==> config.mk <==
export PLATFORM = asap7
export DESIGN_NAME = mem_access_flat
export DESIGN_NICKNAME = d
export VERILOG_FILES = /design/src/rtl/rvga_types.sv /design/src/rtl/mem_access_if.sv /design/src/rtl/mem_align.sv /design/src/rtl/mem_access.sv /design/src/flat_wrapper.sv
export SDC_FILE = /design/constraint.sdc
export NUM_CORES = 1
export LEC_CHECK = 0
export ABC_AREA = 1
export BUFFER_PORTS_ARGS = -buffer_cell BUFx2_ASAP7_75t_R
export CAP_MARGIN = 20
export CORE_ASPECT_RATIO = 0.5
export CORE_MARGIN = 2
export CORE_UTILIZATION = 60
export CORNER = TC
export DETAILED_ROUTE_END_ITERATION = 8
export GPL_TIMING_DRIVEN = 1
export PLACE_DENSITY_LB_ADDON = 0.12
export SYNTH_ARGS = -nofsm -noshare
export SYNTH_HDL_FRONTEND = slang
export SYNTH_SLANG_ARGS = --single-unit
==> constraint.sdc <==
# times in ps, capacitances in fF
create_clock -name clk -period 420 [get_ports clk]
set_input_delay 21 -clock clk [delete_from_list [all_inputs] [get_ports clk]]
set_output_delay 21 -clock clk [all_outputs]
set_load 5 [all_outputs]
==> src/rtl/rvga_types.sv <==
// Shared types for the RVGA memory stage.
//   rvga_cword  : control word travelling between pipeline stages
//   mem_state_e : memory-access FSM states
//   F3_*        : funct3 encodings for loads and stores
//   byte_en_t   : data-memory byte-enable vector
//   is_misaligned() : alignment check shared by the datapath and control
package rvga_types;

  localparam int RV_XLEN = 32;
  localparam int RV_BE_W = RV_XLEN / 8;

  typedef enum logic [1:0] {
    IDLE = 2'd0,
    REQ  = 2'd1,
    WAIT = 2'd2,
    DONE = 2'd3
  } mem_state_e;

  // Loads
  localparam logic [2:0] F3_LB  = 3'b000;
  localparam logic [2:0] F3_LH  = 3'b001;
  localparam logic [2:0] F3_LW  = 3'b010;
  localparam logic [2:0] F3_LBU = 3'b100;
  localparam logic [2:0] F3_LHU = 3'b101;
  // Stores
  localparam logic [2:0] F3_SB  = 3'b000;
  localparam logic [2:0] F3_SH  = 3'b001;
  localparam logic [2:0] F3_SW  = 3'b010;

  typedef logic [RV_BE_W-1:0] byte_en_t;

  typedef struct packed {
    logic               valid;
    logic               is_load;
    logic               is_store;
    logic [2:0]         funct3;
    logic [RV_XLEN-1:0] alu_result;
    logic [RV_XLEN-1:0] rs2_data;
    logic [4:0]         rd;
    logic [RV_XLEN-1:0] rd_data;
  } rvga_cword;

  // funct3[1:0] encodes the access size for both loads and stores
  // (00 byte, 01 half, 10 word); the unsigned variants only differ in bit 2.
  function automatic logic is_misaligned(input logic [2:0] f3,
                                         input logic [1:0] addr_lo);
    case (f3[1:0])
      2'b01:   return addr_lo[0];
      2'b10:   return addr_lo != 2'b00;
      default: return 1'b0;
    endcase
  endfunction

endpackage

==> src/rtl/mem_access_if.sv <==
// Data-memory bus between the memory stage (master) and the memory (slave).
//   req_valid/req_ready : request handshake
//   we, addr, wdata, be : request fields, addr word-aligned
//   rsp_valid, rdata    : load response, no back-pressure
interface mem_access_if #(
  parameter int XLEN = 32,
  parameter int BE_W = XLEN / 8
);
  logic            req_valid;
  logic            req_ready;
  logic            we;
  logic [XLEN-1:0] addr;
  logic [XLEN-1:0] wdata;
  logic [BE_W-1:0] be;
  logic            rsp_valid;
  logic [XLEN-1:0] rdata;

  modport master (
    output req_valid, we, addr, wdata, be,
    input  req_ready, rsp_valid, rdata
  );

  modport slave (
    input  req_valid, we, addr, wdata, be,
    output req_ready, rsp_valid, rdata
  );
endinterface

==> src/rtl/mem_align.sv <==
// Combinational lane steering for the memory stage.
//   funct3, addr_lo : access size/sign and byte offset within the word
//   store_data      : rs2 value, replicated across lanes into wdata
//   be              : byte enables for stores (all ones for words)
//   load_raw        : word returned by memory
//   load_data       : selected lane, sign- or zero-extended
module mem_align
  import rvga_types::*;
#(
  parameter int XLEN = 32,
  parameter int BE_W = XLEN / 8
) (
  input  logic [2:0]      funct3,
  input  logic [1:0]      addr_lo,
  input  logic [XLEN-1:0] store_data,
  input  logic [XLEN-1:0] load_raw,
  output logic [XLEN-1:0] wdata,
  output logic [BE_W-1:0] be,
  output logic [XLEN-1:0] load_data
);

  function automatic logic [XLEN-1:0] ext_b(input logic signed [7:0] v,
                                            input logic sgn);
    return {{(XLEN-8){sgn & v[7]}}, v};
  endfunction

  function automatic logic [XLEN-1:0] ext_h(input logic signed [15:0] v,
                                            input logic sgn);
    return {{(XLEN-16){sgn & v[15]}}, v};
  endfunction

  logic signed [7:0]  lane_b;
  logic signed [15:0] lane_h;

  always_comb begin
    lane_b    = load_raw[{addr_lo, 3'b000} +: 8];
    lane_h    = addr_lo[1] ? load_raw[31:16] : load_raw[15:0];
    load_data = load_raw;
    case (funct3)
      F3_LB:   load_data = ext_b(lane_b, 1'b1);
      F3_LH:   load_data = ext_h(lane_h, 1'b1);
      F3_LBU:  load_data = ext_b(lane_b, 1'b0);
      F3_LHU:  load_data = ext_h(lane_h, 1'b0);
      default: load_data = load_raw;
    endcase
  end

  always_comb begin
    wdata = store_data;
    be    = '1;
    case (funct3)
      F3_SB: begin
        wdata = {4{store_data[7:0]}};
        be    = 4'b0001 << addr_lo;
      end
      F3_SH: begin
        wdata = {2{store_data[15:0]}};
        be    = 4'b0011 << {addr_lo[1], 1'b0};
      end
      default: begin
        wdata = store_data;
        be    = '1;
      end
    endcase
  end

endmodule

==> src/rtl/mem_access.sv <==
// Memory stage: forwards non-memory control words with one cycle latency and
// runs a single outstanding data-memory access for loads and stores.
//   clk, rst_n     : clock, synchronous active-low reset
//   stall_in       : downstream stall, holds mem_wb_cword
//   ex_mem_cword   : incoming control word from execute
//   mem_wb_cword   : registered control word to writeback
//   stall_out      : upstream stall while an access is in flight
//   dmem           : data-memory bus (master side)
//   misalign       : one-cycle pulse when a misaligned access is dropped
module mem_access
  import rvga_types::*;
#(
  parameter int XLEN = 32,
  parameter int BE_W = XLEN / 8
) (
  input  logic          clk,
  input  logic          rst_n,
  input  logic          stall_in,
  input  rvga_cword     ex_mem_cword,
  output rvga_cword     mem_wb_cword,
  output logic          stall_out,
  mem_access_if.master  dmem,
  output logic          misalign
);

  mem_state_e      state, state_nxt;
  rvga_cword       held_p0;
  logic            ex_is_mem;
  logic            ex_mis;
  logic            accept;
  logic [XLEN-1:0] load_data;
  logic [XLEN-1:0] wdata;
  byte_en_t        be;

  assign ex_is_mem = ex_mem_cword.valid &
                     (ex_mem_cword.is_load | ex_mem_cword.is_store);
  assign ex_mis    = is_misaligned(ex_mem_cword.funct3,
                                   ex_mem_cword.alu_result[1:0]);
  assign accept    = (state == IDLE) & ex_is_mem & ~ex_mis & ~stall_in;

  // Steering always works from the latched word so bus fields stay stable.
  mem_align #(.XLEN(XLEN), .BE_W(BE_W)) u_align (
    .funct3     (held_p0.funct3),
    .addr_lo    (held_p0.alu_result[1:0]),
    .store_data (held_p0.rs2_data),
    .load_raw   (dmem.rdata),
    .wdata      (wdata),
    .be         (be),
    .load_data  (load_data)
  );

  assign dmem.req_valid = (state == REQ);
  assign dmem.we        = held_p0.is_store;
  assign dmem.addr      = {held_p0.alu_result[XLEN-1:2], 2'b00};
  assign dmem.wdata     = wdata;
  assign dmem.be        = be;

  // A misaligned access is dropped in IDLE, so it never stalls upstream.
  assign stall_out = (state != IDLE) | (ex_is_mem & ~ex_mis);

  always_comb begin
    state_nxt = state;
    case (state)
      IDLE: if (accept) state_nxt = REQ;
      REQ:  if (dmem.req_ready) state_nxt = held_p0.is_store ? DONE : WAIT;
      WAIT: if (dmem.rsp_valid) state_nxt = DONE;
      DONE: if (!stall_in) state_nxt = IDLE;
      default: state_nxt = IDLE;
    endcase
  end

  // Stage boundary: execute -> writeback register / access latch
  always_ff @(posedge clk) begin
    if (!rst_n) begin
      state        <= IDLE;
      mem_wb_cword <= '0;
      held_p0      <= '0;
      misalign     <= 1'b0;
    end else begin
      state    <= state_nxt;
      misalign <= (state == IDLE) & ex_is_mem & ex_mis & ~stall_in;
      case (state)
        IDLE: begin
          if (ex_mem_cword.valid && !stall_in) begin
            if (!ex_is_mem)  mem_wb_cword <= ex_mem_cword;
            else if (ex_mis) mem_wb_cword <= '0;
            else             held_p0      <= ex_mem_cword;
          end
        end
        WAIT: if (dmem.rsp_valid) held_p0.rd_data <= load_data;
        DONE: if (!stall_in) mem_wb_cword <= held_p0;
        default: ;
      endcase
    end
  end

endmodule

==> src/flat_wrapper.sv <==
// flat-port wrapper written by rule: the top's interface ports become plain ports
module mem_access_flat import rvga_types::*;
#(
  parameter int XLEN = 32,
  parameter int BE_W = XLEN / 8
)
  (clk, rst_n, stall_in, ex_mem_cword, mem_wb_cword, stall_out, misalign, dmem_req_valid, dmem_we, dmem_addr, dmem_wdata, dmem_be, dmem_req_ready, dmem_rsp_valid, dmem_rdata);
  mem_access_if #(.XLEN(XLEN), .BE_W(BE_W)) dmem_i ();
  input  logic clk;
  input  logic rst_n;
  input  logic stall_in;
  input  rvga_cword ex_mem_cword;
  output rvga_cword mem_wb_cword;
  output logic stall_out;
  output logic misalign;
  output wire logic [$bits(dmem_i.req_valid)-1:0] dmem_req_valid;
  output wire logic [$bits(dmem_i.we)-1:0] dmem_we;
  output wire logic [$bits(dmem_i.addr)-1:0] dmem_addr;
  output wire logic [$bits(dmem_i.wdata)-1:0] dmem_wdata;
  output wire logic [$bits(dmem_i.be)-1:0] dmem_be;
  input wire logic [$bits(dmem_i.req_ready)-1:0] dmem_req_ready;
  input wire logic [$bits(dmem_i.rsp_valid)-1:0] dmem_rsp_valid;
  input wire logic [$bits(dmem_i.rdata)-1:0] dmem_rdata;
  assign dmem_req_valid = dmem_i.req_valid;
  assign dmem_we = dmem_i.we;
  assign dmem_addr = dmem_i.addr;
  assign dmem_wdata = dmem_i.wdata;
  assign dmem_be = dmem_i.be;
  assign dmem_i.req_ready = dmem_req_ready;
  assign dmem_i.rsp_valid = dmem_rsp_valid;
  assign dmem_i.rdata = dmem_rdata;
  mem_access #(.XLEN(XLEN), .BE_W(BE_W)) u_core (.clk(clk), .rst_n(rst_n), .stall_in(stall_in), .ex_mem_cword(ex_mem_cword), .mem_wb_cword(mem_wb_cword), .stall_out(stall_out), .dmem(dmem_i), .misalign(misalign));
endmodule
# Word level (Yosys, flattened, before mapping)
# Cells that the tools add are included.
dict set report word_totals {
  out_inout_bits 179
  input_bits 144
  word_cells 81
  regBits 217
}
dict set report classes {
  muxes 21
  n_reduce_logical 12
  n_shift 3
  bitwise 11
  eq_ne 16
}
# op n
set op_table {}
lappend op_table {{$mux 107} 4}
lappend op_table {{$pmux 107 s2} 1}
lappend op_table {{$mux 32} 4}
lappend op_table {{$pmux 32 s2} 2}
lappend op_table {{$pmux 32 s4} 1}
lappend op_table {{$shiftx 32x6->8} 1}
lappend op_table {{$mux 16} 1}
lappend op_table {{$reduce_and 4->1} 3}
lappend op_table {{$mux 2} 4}
lappend op_table {{$ne 2x2->1 const B} 4}
lappend op_table {{$pmux 2 s4} 1}
lappend op_table {{$pmux 4 s2} 1}
lappend op_table {{$reduce_bool 2->1} 4}
lappend op_table {{$and 1x1->1} 7}
lappend op_table {{$eq 2x2->1 const B} 3}
lappend op_table {{$eq 3x3->1 const B} 2}
lappend op_table {{$ne 2x1->1 const B} 3}
lappend op_table {{$reduce_and 5->1} 1}
lappend op_table {{$eq 2x1->1 const B} 2}
lappend op_table {{$shl 1x2->4 const A} 1}
lappend op_table {{$shl 2x2->4 const A} 1}
lappend op_table {{$eq 3x1->1 const B} 1}
lappend op_table {{$logic_not 3->1} 1}
lappend op_table {{$ne 3x3->1 const B} 1}
lappend op_table {{7 further kinds} 9}

# Logic depth before layout (Yosys ltp)
# Gate-level depths: netlist of the first run.
dict set report depth {
  depth_word 7
  depth_mapped 10
  ltp_nobuf 8
}

# Cells and area by module
# Synthesis of the first run repeated with hierarchy kept, for this count alone.
dict set report hier_totals {
  hier_cells 1951
  area_unflattened_um2 227.856
}
# mod instances cells_per_inst seq_area_each_um2 area_per_inst_um2
set modules_own_cells {}
lappend modules_own_cells {mem_access 1 1680 63.277 200.840}
lappend modules_own_cells {mem_align 1 271 0.000 27.017}

# Worst setup path after synthesis of the first run
# Ideal clock, no wire load.
dict set report synth_timing {
  path_kind {reg-to-reg}
  startpoint {register u_core.state[1]}
  endpoint {register, netlist name u_core.mem_wb_cword[10]}
  arrival_ps 266.8
  path_buffers 3
  synth_period_minus_slack_ps 288.3
  setup_time_ps 21.5
  stages_incl_launch_ff 10
  slack_ps 131.7
  cell_sequence {DFFHQNx1 AND2x4 INVx2 OAI21x1 BUFx6f INVx4 BUFx4f BUFx2 OAI21x1 AOI21x1}
}
dict set report synth_via {
  elab_chain_cells 3
  word_cells_on_any_way 8
  classes_between {eq/ne (4); mux (1); reduce/logical (3)}
}
# item line_no
set synth_lines {}
lappend synth_lines {{from (decl)} mem_access.sv:26} ;# mem_state_e state, state_nxt;
lappend synth_lines {{from (signal assigned)} mem_access.sv:80} ;# state <= state_nxt;
lappend synth_lines {{$eq 2x2->1 or $logic_not 2->1 (tied branches)} mem_access.sv:82} ;# case (state)
lappend synth_lines {{$ne 2x2->1 (no source line) (tied with other cells)} --}
lappend synth_lines {{$reduce_and 4->1 (no source line)} --}
# Several ways; a longest one is shown, not always the timed one.
# A chain may end at the register's enable or synchronous reset.

# Final worst setup path of the first run
dict set report layout_timing {
  startpoint {register u_core.held_p0[101] (netlist name)}
  endpoint {output dmem_be[2]}
}
dict set report layout_via {
  elab_chain_cells 2
  word_cells_on_any_way 3
  classes_between {eq/ne (1); mux (1); reduce/logical (1)}
}
# item line_no
set layout_lines {}
lappend layout_lines {{from (decl)} mem_access.sv:27} ;# rvga_cword held_p0;
lappend layout_lines {{from (signal assigned)} mem_access.sv:87} ;# else held_p0 <= ex_mem_cword;
lappend layout_lines {{$eq 3x1->1 or $logic_not 3->1 (tied branches)} mem_align.sv:51} ;# case (funct3)
lappend layout_lines {{$pmux 4 s2 (*)} mem_align.sv:51}
lappend layout_lines {{to (decl)} flat_wrapper.sv:20} ;# output wire logic [$bits(dmem_i.be)-1:0] dmem_be;
# Every way passes the cells marked *; elsewhere a longest branch is shown, timed or not.

==> results of run 1 <==
-- final timing paths --
path                         from                       to  slack (ps)  cells after the start
min reg2reg  u_core.dmem.addr[23]     u_core.dmem.addr[23]          52                      1
max reg2reg       u_core.state[1]  u_core.mem_wb_cword[97]          26                      6
min              ex_mem_cword[55]       u_core.held_p0[55]           2                      4
max           u_core.held_p0[101]               dmem_be[2]          17                      5
-- kinds of logic after synthesis --
logic type / after synthesis
AO/OA/AOI/OAI: 700
buffers and inverters: 467
AND/OR/NAND/NOR: 296
flip-flops: 217
XOR/XNOR: 2
other: 1
-- layout by cell type, fill, tap and decap left out, types with 4 or more instances in the layout --
cell	count
BUFx2	613
INVx1	273
AOI21x1	264
DFFHQNx1	217
OAI21x1	181
AO21x1	117
NAND3x1	115
NOR2x1	86
AO22x1	65
NAND2x1	51
OA21x2	43
AND2x2	22
OAI22x1	22
BUFx3	19
AND3x1	11
BUFx16f	10
AO221x1	8
BUFx6f	7
BUFx10	6
INVx2	5
NOR2x2	4
-- final cells by class --
cell class | instances | area [µm²] | area share (%)
Tap cell | 118 | 3.44 | 1.39
Clock buffer | 19 | 4.84 | 1.96
Inverter | 283 | 12.7 | 5.12
Timing Repair Buffer | 641 | 48.0 | 19.4
Clock inverter | 2 | 0.219 | 0.0885
Tie cell | 2 | 0.0875 | 0.0354
Multi-Input combinational cell | 998 | 115 | 46.4
Sequential cell | 217 | 63.3 | 25.6
-- metal layers --
| layer | up-vias | share of wire (%) | track usage (%) |
|---|---|---|---|
| M1 | 6462 | - | - |
| M3 | 1128 | 52 | 28.2 |
| M5 | 0 | 6.1 | 3.72 |
| M7 | - | 0 | 0 |
| M6 | 0 | 0 | 0 |
| M4 | 309 | 10 | 2.96 |
| M2 | 9073 | 32 | 25.0 |
-- synthesized netlist by cell type, types with 2 or more instances --
cell / count / area share (%)
NAND2x1: 51 / 2.2
AO22x1: 65 / 4.1
AND2x2: 22 / 0.94
BUFx12f: 3 / 0.38
BUFx4f: 6 / 0.34
AO221x1: 8 / 0.57
NOR2x2: 4 / 0.28
OA21x2: 43 / 2.1
BUFx2: 155 / 5.5
NAND2x2: 3 / 0.21
BUFx3: 10 / 0.43
INVx2: 5 / 0.14
INVx1: 275 / 5.9
AND3x1: 11 / 0.47
DFFHQNx1: 217 / 31
AO21x1: 117 / 5.0
NOR2x1: 86 / 3.7
OAI22x1: 22 / 1.6
AOI21x1: 264 / 15
OAI21x1: 181 / 10
BUFx6f: 7 / 0.50
BUFx8: 2 / 0.17
NAND3x1: 115 / 9.0
-- through the flow --
stage               total power, mW  setup WS (ps)  utilization (%)  instance area, µm²
floorplan                      2.29            132                -                 206
global placement               2.45           74.2             66.7                 221
detailed placement             2.47           65.4             66.7                 221
CTS                            3.01           18.7             74.5                 247
global route                   3.10           1.07             74.7                 247
finish                         3.02           16.5             74.7                 247
-- power by group --
group	switching, mW	internal (mW)	leakage, nW
logic	1.16	0.513	156
clock network	0.223	0.245	7.72
registers	0.0592	0.821	48.1
total	1.44	1.58	212
-- registers in the layout, indices dropped and copies added, names as in the netlist --
register	count
u_core.misalign	1
u_core.dmem.addr	30
u_core.held_p0	76
u_core.mem_wb_cword	107
u_core.state	2
u_core.dmem.we	1
-- worst max-delay path, cell delays in order, from the launching register on --
cell	delay [ps]
DFFHQNx1	54
INVx1	57
NOR2x2	56
INVx1	69
AO21x1	30
BUFx2	28
==> results.json, run 1 <==
{
  "synth.distinct_cells": 34,
  "end_kind": "output port",
  "worstPathMaxFanout": 13,
  "drive_gt1_share_pct": 34.6,
  "routed_wl_um": 5480,
  "cts_sinks": 217,
  "maxSlewViolCount": 0,
  "m4_length_um": 554,
  "die-area_um2": 516,
  "area_growth_pct": 20.2,
  "cts_max_level": 1,
  "ant_nets": 0,
  "drt_iter0_drc": 358,
  "wl_m3_um": 2860,
  "n_antenna_cell": 0,
  "tritoncts": "done",
  "dp_hpwl_um": 3820,
  "powerDensity_nw_per_um2": 12200,
  "routedLengthm2_um": 1730,
  "finalNetCount": 2300,
  "gp_congestion": 0.579,
  "detailroute.via_count": 17000,
  "fillCellCount": 1663,
  "cp.required_ps": 399,
  "clkLatencyLatePin_ps": 81,
  "placed_cells": 1968,
  "io_buffers": 320,
  "hold_buffers": 285,
  "drv_cap": 0,
  "period_needed_ps": 403,
  "start_util_pct": 62.1,
  "clk_pin_slew_ps": 19,
  "grt_max_degree": 159,
  "overflow": 0,
  "yosys.area_share.simple_pct": 16.9,
  "rsz0062_at_grt": "false",
  "grt_usage_pct": 12.5,
  "skew_ps": 6.54,
  "setup_viol": 0,
  "ys_seq_area_share_pct": 30.8,
  "fmax_mhz": 2480,
  "fp.dieH_um": 17.1,
  "crit_type": "flip-flop to output port",
  "cts.path.max_buffers": 3,
  "grt_pass1_wl_um": 8350,
  "relSlewSlack_pct": 8.22,
  "fp.dieW_um": 30.2,
  "synth_comb_area_leader": "compound AO/OA/AOI/OAI gates",
  "synth_ff_type": "DFFHQNx1",
  "post_cts_resized": 0,
  "postCtsSetupRepairBufs": 0,
  "tns_ps": 0,
  "ctsRootBufferMaster": "BUFx8",
  "ios": 323,
  "drtPass1Iterations": 4,
  "p_leak_nw": 212,
  "synthArstFlopShare_pct": 0,
  "yosys.area_share.xor_xnor_pct": 0.156,
  "grt_pass1_vias": 15900,
  "hold_path_class": "input port to flip-flop",
  "peakVddDrop_uv": 6090,
  "syn_area_um2": 206,
  "fin_cells": 2280,
  "min_period_over_period_pct": 96.1,
  "post-route-drc-count": 0,
  "status": "finished clean",
  "rows": 47,
  "crit_path_start_kind": "flip-flop",
  "syn_area_per_cell_um2": 0.122,
  "yosys_warnings": 1,
  "cp.arrival_ps": 382,
  "avgRoutedWirePerCell_um": 2.40,
  "synth_compound_area_share_pct": 38.6,
  "hold_viol_final": 0,
  "ys_ff_latch": 217,
  "synth_fa_ha_area_share_pct": 0,
  "core_um2": 331,
  "whs_ps": 1.75,
  "vias_per_cell": 7.44,
  "synthCells": 1683,
  "cts_buffers": 13,
  "worst_pin_slew_ps": 294
}
Power figures use the tool's default switching activity.
==> run 2: changes to the inputs <==
Settings changed: ABC_AREA 1 to 0, CORE_UTILIZATION 60 to 59.
==> run 2 against run 1 <==
Against the previous run: largest cell class unchanged; largest power group is now registers; routed wire length fell by 11%; total power fell by 44%; cell count down 20%; critical path depth down 1; critical endpoint is now dmem_wdata[24]; sequential cell count stayed put.
==> results.json, run 2 <==
{
  "hold_path_class": "input port to flip-flop",
  "detailroute.via_count": 15200,
  "final_common_cell": "BUFx2",
  "crit_path_start_kind": "flip-flop",
  "ff2ff_path_depth": 5,
  "dpl_cell_area_um2": 178,
  "ios": 323,
  "core_um2": 274,
  "crit_cells": 4,
  "gp_congestion": 0.578,
  "ys_seq_area_share_pct": 38.3,
  "drt_iter0_drc": 537,
  "postCtsSetupRepairBufs": 0,
  "top_register": "u_core.mem_wb_cword",
  "hold-path-endpoint": "u_core.held_p0[17]",
  "relSlewSlack_pct": 25.3,
  "min_period_over_period_pct": 97.1,
  "routedLengthm2_um": 1480,
  "drtPass1Iterations": 4,
  "routed_wl_um": 4870,
  "synthArstFlopShare_pct": 0,
  "crit_slowest_cell": "DFFHQNx1",
  "synth.distinct_cells": 32,
  "r2r_start": "u_core.state[1]",
  "synth_area_leaders": "DFFHQNx1 (38%), OA211x2 (15%), AO21x1 (10%)",
  "peakVddDrop_uv": 5390,
  "grt_pass1_vias": 13500,
  "mostFrequentLayoutCells": "BUFx2 (531), INVx1 (226), DFFHQNx1 (217), OA211x2 (214), AO21x1 (194)",
  "vias_per_cell": 8.28,
  "synth_ff_type": "DFFHQNx1",
  "top_layer_used": "M5",
  "worstPathMaxFanout": 35,
  "status": "finished clean",
  "area_growth_pct": 19.6,
  "hold_viol_final": 0,
  "yosys_warnings": 1,
  "crit_family": "compound AO/OA/AOI/OAI gates",
  "cts_sinks": 217,
  "start_util_pct": 60.3,
  "cts_max_level": 1,
  "whs_path_depth": 4,
  "io_buffers": 320,
  "grt_pass1_wl_um": 7300,
  "drive_gt1_share_pct": 48.6,
  "fin_ws_ps": 12.0,
  "fp.dieH_um": 15.8,
  "path_buf_inv": 1,
  "clkLatencyLatePin_ps": 81,
  "synth_area_leader_cell": "DFFHQNx1",
  "overflow": 0,
  "worst_pin_slew_ps": 239,
  "cp.arrival_ps": 387,
  "cts_buffers": 12,
  "worstPathCellList": "AND2x2 -> OA211x2 -> AO21x1 -> BUFx2",
  "clk_pin_slew_ps": 19,
  "largest_reg_flops": 107,
  "die-area_um2": 438,
  "ys_ff_latch": 217,
  "grt_usage_pct": 12.7,
  "skew_ps": 6.48,
  "wl_m3_um": 2330,
  "place_ws_ps": 70.6,
  "cp.required_ps": 399,
  "hp-start": "dmem_rdata[17]",
  "syn_area_per_cell_um2": 0.122,
  "cts.path.max_buffers": 3,
  "tritoncts": "done",
  "dp_hpwl_um": 3230,
  "synth_common_cells": "INVx1 (227), DFFHQNx1 (217), OA211x2 (214), AO21x1 (194), BUFx2 (140)",
  "finalNetCount": 1886,
  "avgRoutedWirePerCell_um": 2.66,
  "rsz0062_at_grt": "false",
  "syn_area_um2": 165,
  "r2r-end": "u_core.mem_wb_cword[41]",
  "rows": 43,
  "maxSlewViolCount": 0,
  "p_leak_nw": 180,
  "m4_length_um": 691,
  "post-synth-top-count-cell": "INVx1",
  "tns_ps": 0,
  "ctsRootBufferMaster": "BUFx8",
  "end_kind": "output port",
  "setup_viol": 0,
  "p_total_mw": 1.69,
  "powerDensity_nw_per_um2": 8540,
  "grt_max_degree": 132,
  "drv_cap": 0,
  "rrSetupSlack_ps": 22,
  "fp.dieW_um": 27.7,
  "fin_area_um2": 198,
  "period_needed_ps": 408,
  "ant_nets": 0,
  "synthCells": 1355,
  "crit_type": "flip-flop to output port",
  "post-synth-top-area-fraction_pct": 38.3,
  "post-route-drc-count": 0,
  "fmax_mhz": 2450,
  "cpPeakStageDelay_ps": 78,
  "n_antenna_cell": 0
}
run 2: cell types whose count changed in the layout (fill, tap and decap cells not counted), sizes merged, moves of 15 or more:
cell / delta
NAND3: -115
OAI21: -169
AO21: +77
NOR2: -88
OAI22: -15
NAND2: +46
AOI21: -261
OA211: +214
BUF: -92
AO32: +122
AO22: -64
INV: -57
run 2: kinds of logic after synthesis:
family,Yosys count,synth area share [%]
compound gates,595,38.9
simple gates,135,7.26
flops,217,38.3
xor+xnor,1,0.0970
other cells,1,0.0265
buf+inv,406,15.4
run 2: area by class of cell:
cell class	count	area (µm²)
Fill cell	1505	76.2
Tie cell	2	0.0875
Clock buffer	18	4.27
Sequential cell	217	63.3
Timing Repair Buffer	550	41.0
Inverter	228	10.0
Tap cell	86	2.51
Multi-Input combinational cell	731	76.6
run 2: worst max path at each step:
stage	end	slack, ps	start
final	dmem_wdata[24]	12	u_core.held_p0[103]
after global routing	dmem_wdata[24]	4	u_core.held_p0[103]
after CTS	dmem_wdata[14]	15	u_core.held_p0[103]
after detailed placement	u_core.held_p0[4]	71	u_core.state[1]
after global placement	u_core.held_p0[4]	83	u_core.state[1]
after floorplan	u_core.mem_wb_cword[44]	138	u_core.state[0]
run 2: repair_timing:
action | in CTS | in global routing
hold buffers | 211 | 0
endpoints found under the hold margin | 214 | 0
resized for setup | 0 | 1
endpoints found under the setup margin | 0 | 8
run 2: per-stage QoR:
stage          hold slack, ps  util [%]  cells
6_report                 4.39      72.2   1832
5_1_grt                 0.757      72.2   1832
3_5_place_dp             58.0      65.0   1603
3_3_place_gp             57.1      65.0   1603
4_1_cts                  2.28      72.2   1832
2_1_floorplan            35.1         -   1356
run 2: per-layer routing:
metal,vias to the layer above,global-route usage [%]
M1,5539,-
M2,7822,26.4
M3,1486,26.4
M4,318,4.41
M5,0,4.78
M6,0,0
M7,-,0
run 2: worst min-delay path: stages:
cell and delay, ps:
BUFx2 18, AO21x1 20, AO32x1 23, BUFx2 18
run 2: power breakdown:
group | switching [mW] | internal [mW] | total (mW) | leakage, nW
sequential | 0.0241 | 0.694 | 0.718 | 48.5
clock | 0.208 | 0.208 | 0.417 | 6.45
combinational | 0.307 | 0.246 | 0.554 | 125
total | 0.540 | 1.15 | 1.69 | 180
==> run 3: changes to the inputs <==
Settings changed: CORE_ASPECT_RATIO 0.5 to 0.8.
==> run 3 against run 2 <==
Against the previous run: sequential cell count unchanged; sequential share of layout area decreased by 2.2 points; utilization increased by 5.9 points; design area increased by 7.2%; hold slack improved by 0.40 ps; largest power group unchanged; worst setup slack improved by 13 ps; via count increased by 6.0%; total power increased by 5.8%; combinational power increased by 5.8%; non-clock buffer count increased by 162; first-iteration DRC count decreased by 3.5%; critical path type is now flip-flop to flip-flop; routed wire length increased by 7.1%.
==> results.json, run 3 (synthesis gave the netlist of run 2 again) <==
{
  "status": "finished clean",
  "worstPathCellList": "INVx3 -> BUFx3 -> NAND2x1 -> AO31x2 -> AO21x1 -> AO32x1 -> BUFx2",
  "gp_congestion": 0.593,
  "end_kind": "flip-flop",
  "p_comb_share_pct": 32.8,
  "path_buf_inv": 3,
  "pwr-share-clk_pct": 26.9,
  "gr-usage-m2_pct": 30.1,
  "drtPass1Iterations": 4,
  "crit_cells": 7,
  "start_util_pct": 60.9,
  "ctsRootBufferMaster": "BUFx4",
  "tns_ps": 0,
  "core_um2": 272,
  "fp.dieW_um": 22.7,
  "crit_end": "u_core.held_p0[30]",
  "area_growth_pct": 28.3,
  "grt_max_degree": 126,
  "clkLatencyLatePin_ps": 100,
  "fin_cells": 2043,
  "ios": 323,
  "top_register": "u_core.mem_wb_cword",
  "cts.path.max_buffers": 3,
  "overflow": 0,
  "switching_share_pct": 31.4,
  "ff2ff_path_depth": 7,
  "hp-start": "dmem_rdata[22]",
  "dpl_cell_area_um2": 179,
  "intPower_mw": 1.22,
  "rows": 54,
  "skew_ps": 10.2,
  "period_needed_ps": 395,
  "final_util_pct": 78.1,
  "relSlewSlack_pct": 27.8,
  "grt_pass1_vias": 14200,
  "detailroute.via_count": 16100,
  "fp.dieH_um": 19.0,
  "routed_wl_um": 5220,
  "cp.arrival_ps": 480,
  "tritoncts": "done",
  "placed_cells": 1628,
  "n_antenna_cell": 0,
  "rsz0062_at_grt": "false",
  "hold_viol_final": 0,
  "regArea_um2": 63.3,
  "cts_max_level": 1,
  "fin_ws_ps": 24.6,
  "drive_gt1_share_pct": 53.6,
  "min_period_over_period_pct": 94.1,
  "post-route-drc-count": 0,
  "r2r_start": "u_core.state[1]",
  "multiInputGateArea_um2": 76.7,
  "cp.required_ps": 504,
  "drt_iter0_drc": 518,
  "final_common_cell": "BUFx2",
  "dp_hpwl_um": 3230,
  "p_seq_share_pct": 40.3,
  "rrSetupSlack_ps": 25,
  "drv_cap": 0,
  "crit_type": "flip-flop to flip-flop",
  "whs_ps": 4.78,
  "crit_family": "compound AO/OA/AOI/OAI gates",
  "vias_per_cell": 7.87,
  "grt_usage_pct": 13.7,
  "p_total_mw": 1.79,
  "io_buffers": 320,
  "fmax_mhz": 2530,
  "critPathLaunch": "u_core.state[1]",
  "die-area_um2": 431,
  "fillCellCount": 1296,
  "maxSlewViolCount": 0,
  "cpPeakStageDelay_ps": 92,
  "peakVddDrop_uv": 2820,
  "place_ws_ps": 51.3,
  "p_leak_nw": 196,
  "grt_busiest_layer": "M2",
  "cts_sinks": 217,
  "worst_pin_slew_ps": 231,
  "finalNetCount": 2062,
  "grtUsagem4_pct": 6.47,
  "r2r-end": "u_core.held_p0[30]",
  "grt_pass1_wl_um": 7740,
  "crit_path_start_kind": "flip-flop",
  "crit_slowest_cell": "DFFHQNx1",
  "setup_viol": 0,
  "clk_pin_slew_ps": 16,
  "largest_reg_flops": 107,
  "postCtsSetupRepairBufs": 0,
  "hold_path_class": "input port to flip-flop",
  "avgRoutedWirePerCell_um": 2.56,
  "mostFrequentLayoutCells": "BUFx2 (700), INVx1 (226), DFFHQNx1 (217), OA211x2 (214), AO21x1 (194)",
  "worstPathMaxFanout": 57,
  "fin_area_um2": 212,
  "cts_buffers": 26,
  "ant_nets": 0,
  "grtUsagem3_pct": 26.1,
  "powerDensity_nw_per_um2": 8420,
  "netSwitchingPower_uw": 561
}
==> run 3: power groups by stage <==
stage	sequential (mW)	combinational, mW	clock [mW]
5_1_grt	0.722	0.606	0.502
4_1_cts	0.720	0.573	0.480
3_3_place_gp	0.739	0.514	0
3_5_place_dp	0.740	0.516	0
6_report	0.720	0.586	0.480
2_1_floorplan	0.737	0.417	0
==> run 3: layout make-up <==
type | count | area share [%]
clock buffer | 45 | 2.89
inverter | 228 | 4.72
multi-input combinational | 731 | 36.2
sequential | 217 | 29.8
tap | 108 | 1.49
tie | 2 | 0.0413
timing repair buffer | 712 | 24.9
==> run 3: how the worst min path moves through the flow <==
| stage | depth (start not counted) | slack [ps] | endpoint |
|---|---|---|---|
| 2_1_floorplan | 2 | 35 | u_core.state[0] |
| 3_3_place_gp | 1 | 57 | u_core.held_p0[106] |
| 3_5_place_dp | 1 | 58 | u_core.held_p0[106] |
| 4_1_cts | 3 | -23 | u_core.held_p0[3] |
| 5_1_grt | 5 | 0.07 | u_core.held_p0[29] |
| 6_report | 5 | 5 | u_core.held_p0[22] |
==> run 3: tightest hold or removal path, delay by kind of cell <==
kind | cells | cell delay [ps]
AOI/OAI and AO/OA | 2 | 42
buffers and inverters | 3 | 52
==> run 3: what timing repair did <==
| item | in CTS | in global routing |
|---|---|---|
| setup endpoints to repair | 0 | 12 |
| endpoints found under the hold margin | 217 | 24 |
| hold buffers | 336 | 34 |
| gates resized for setup | 0 | 2 |
==> run 3: metal layers <==
metal / wire, µm / vias up
M1: - / 5904
M2: 1650 / 8255
M3: 2370 / 1629
M4: 897 / 294
M5: 302 / 0
M6: 0 / 0
M7: 0 / -
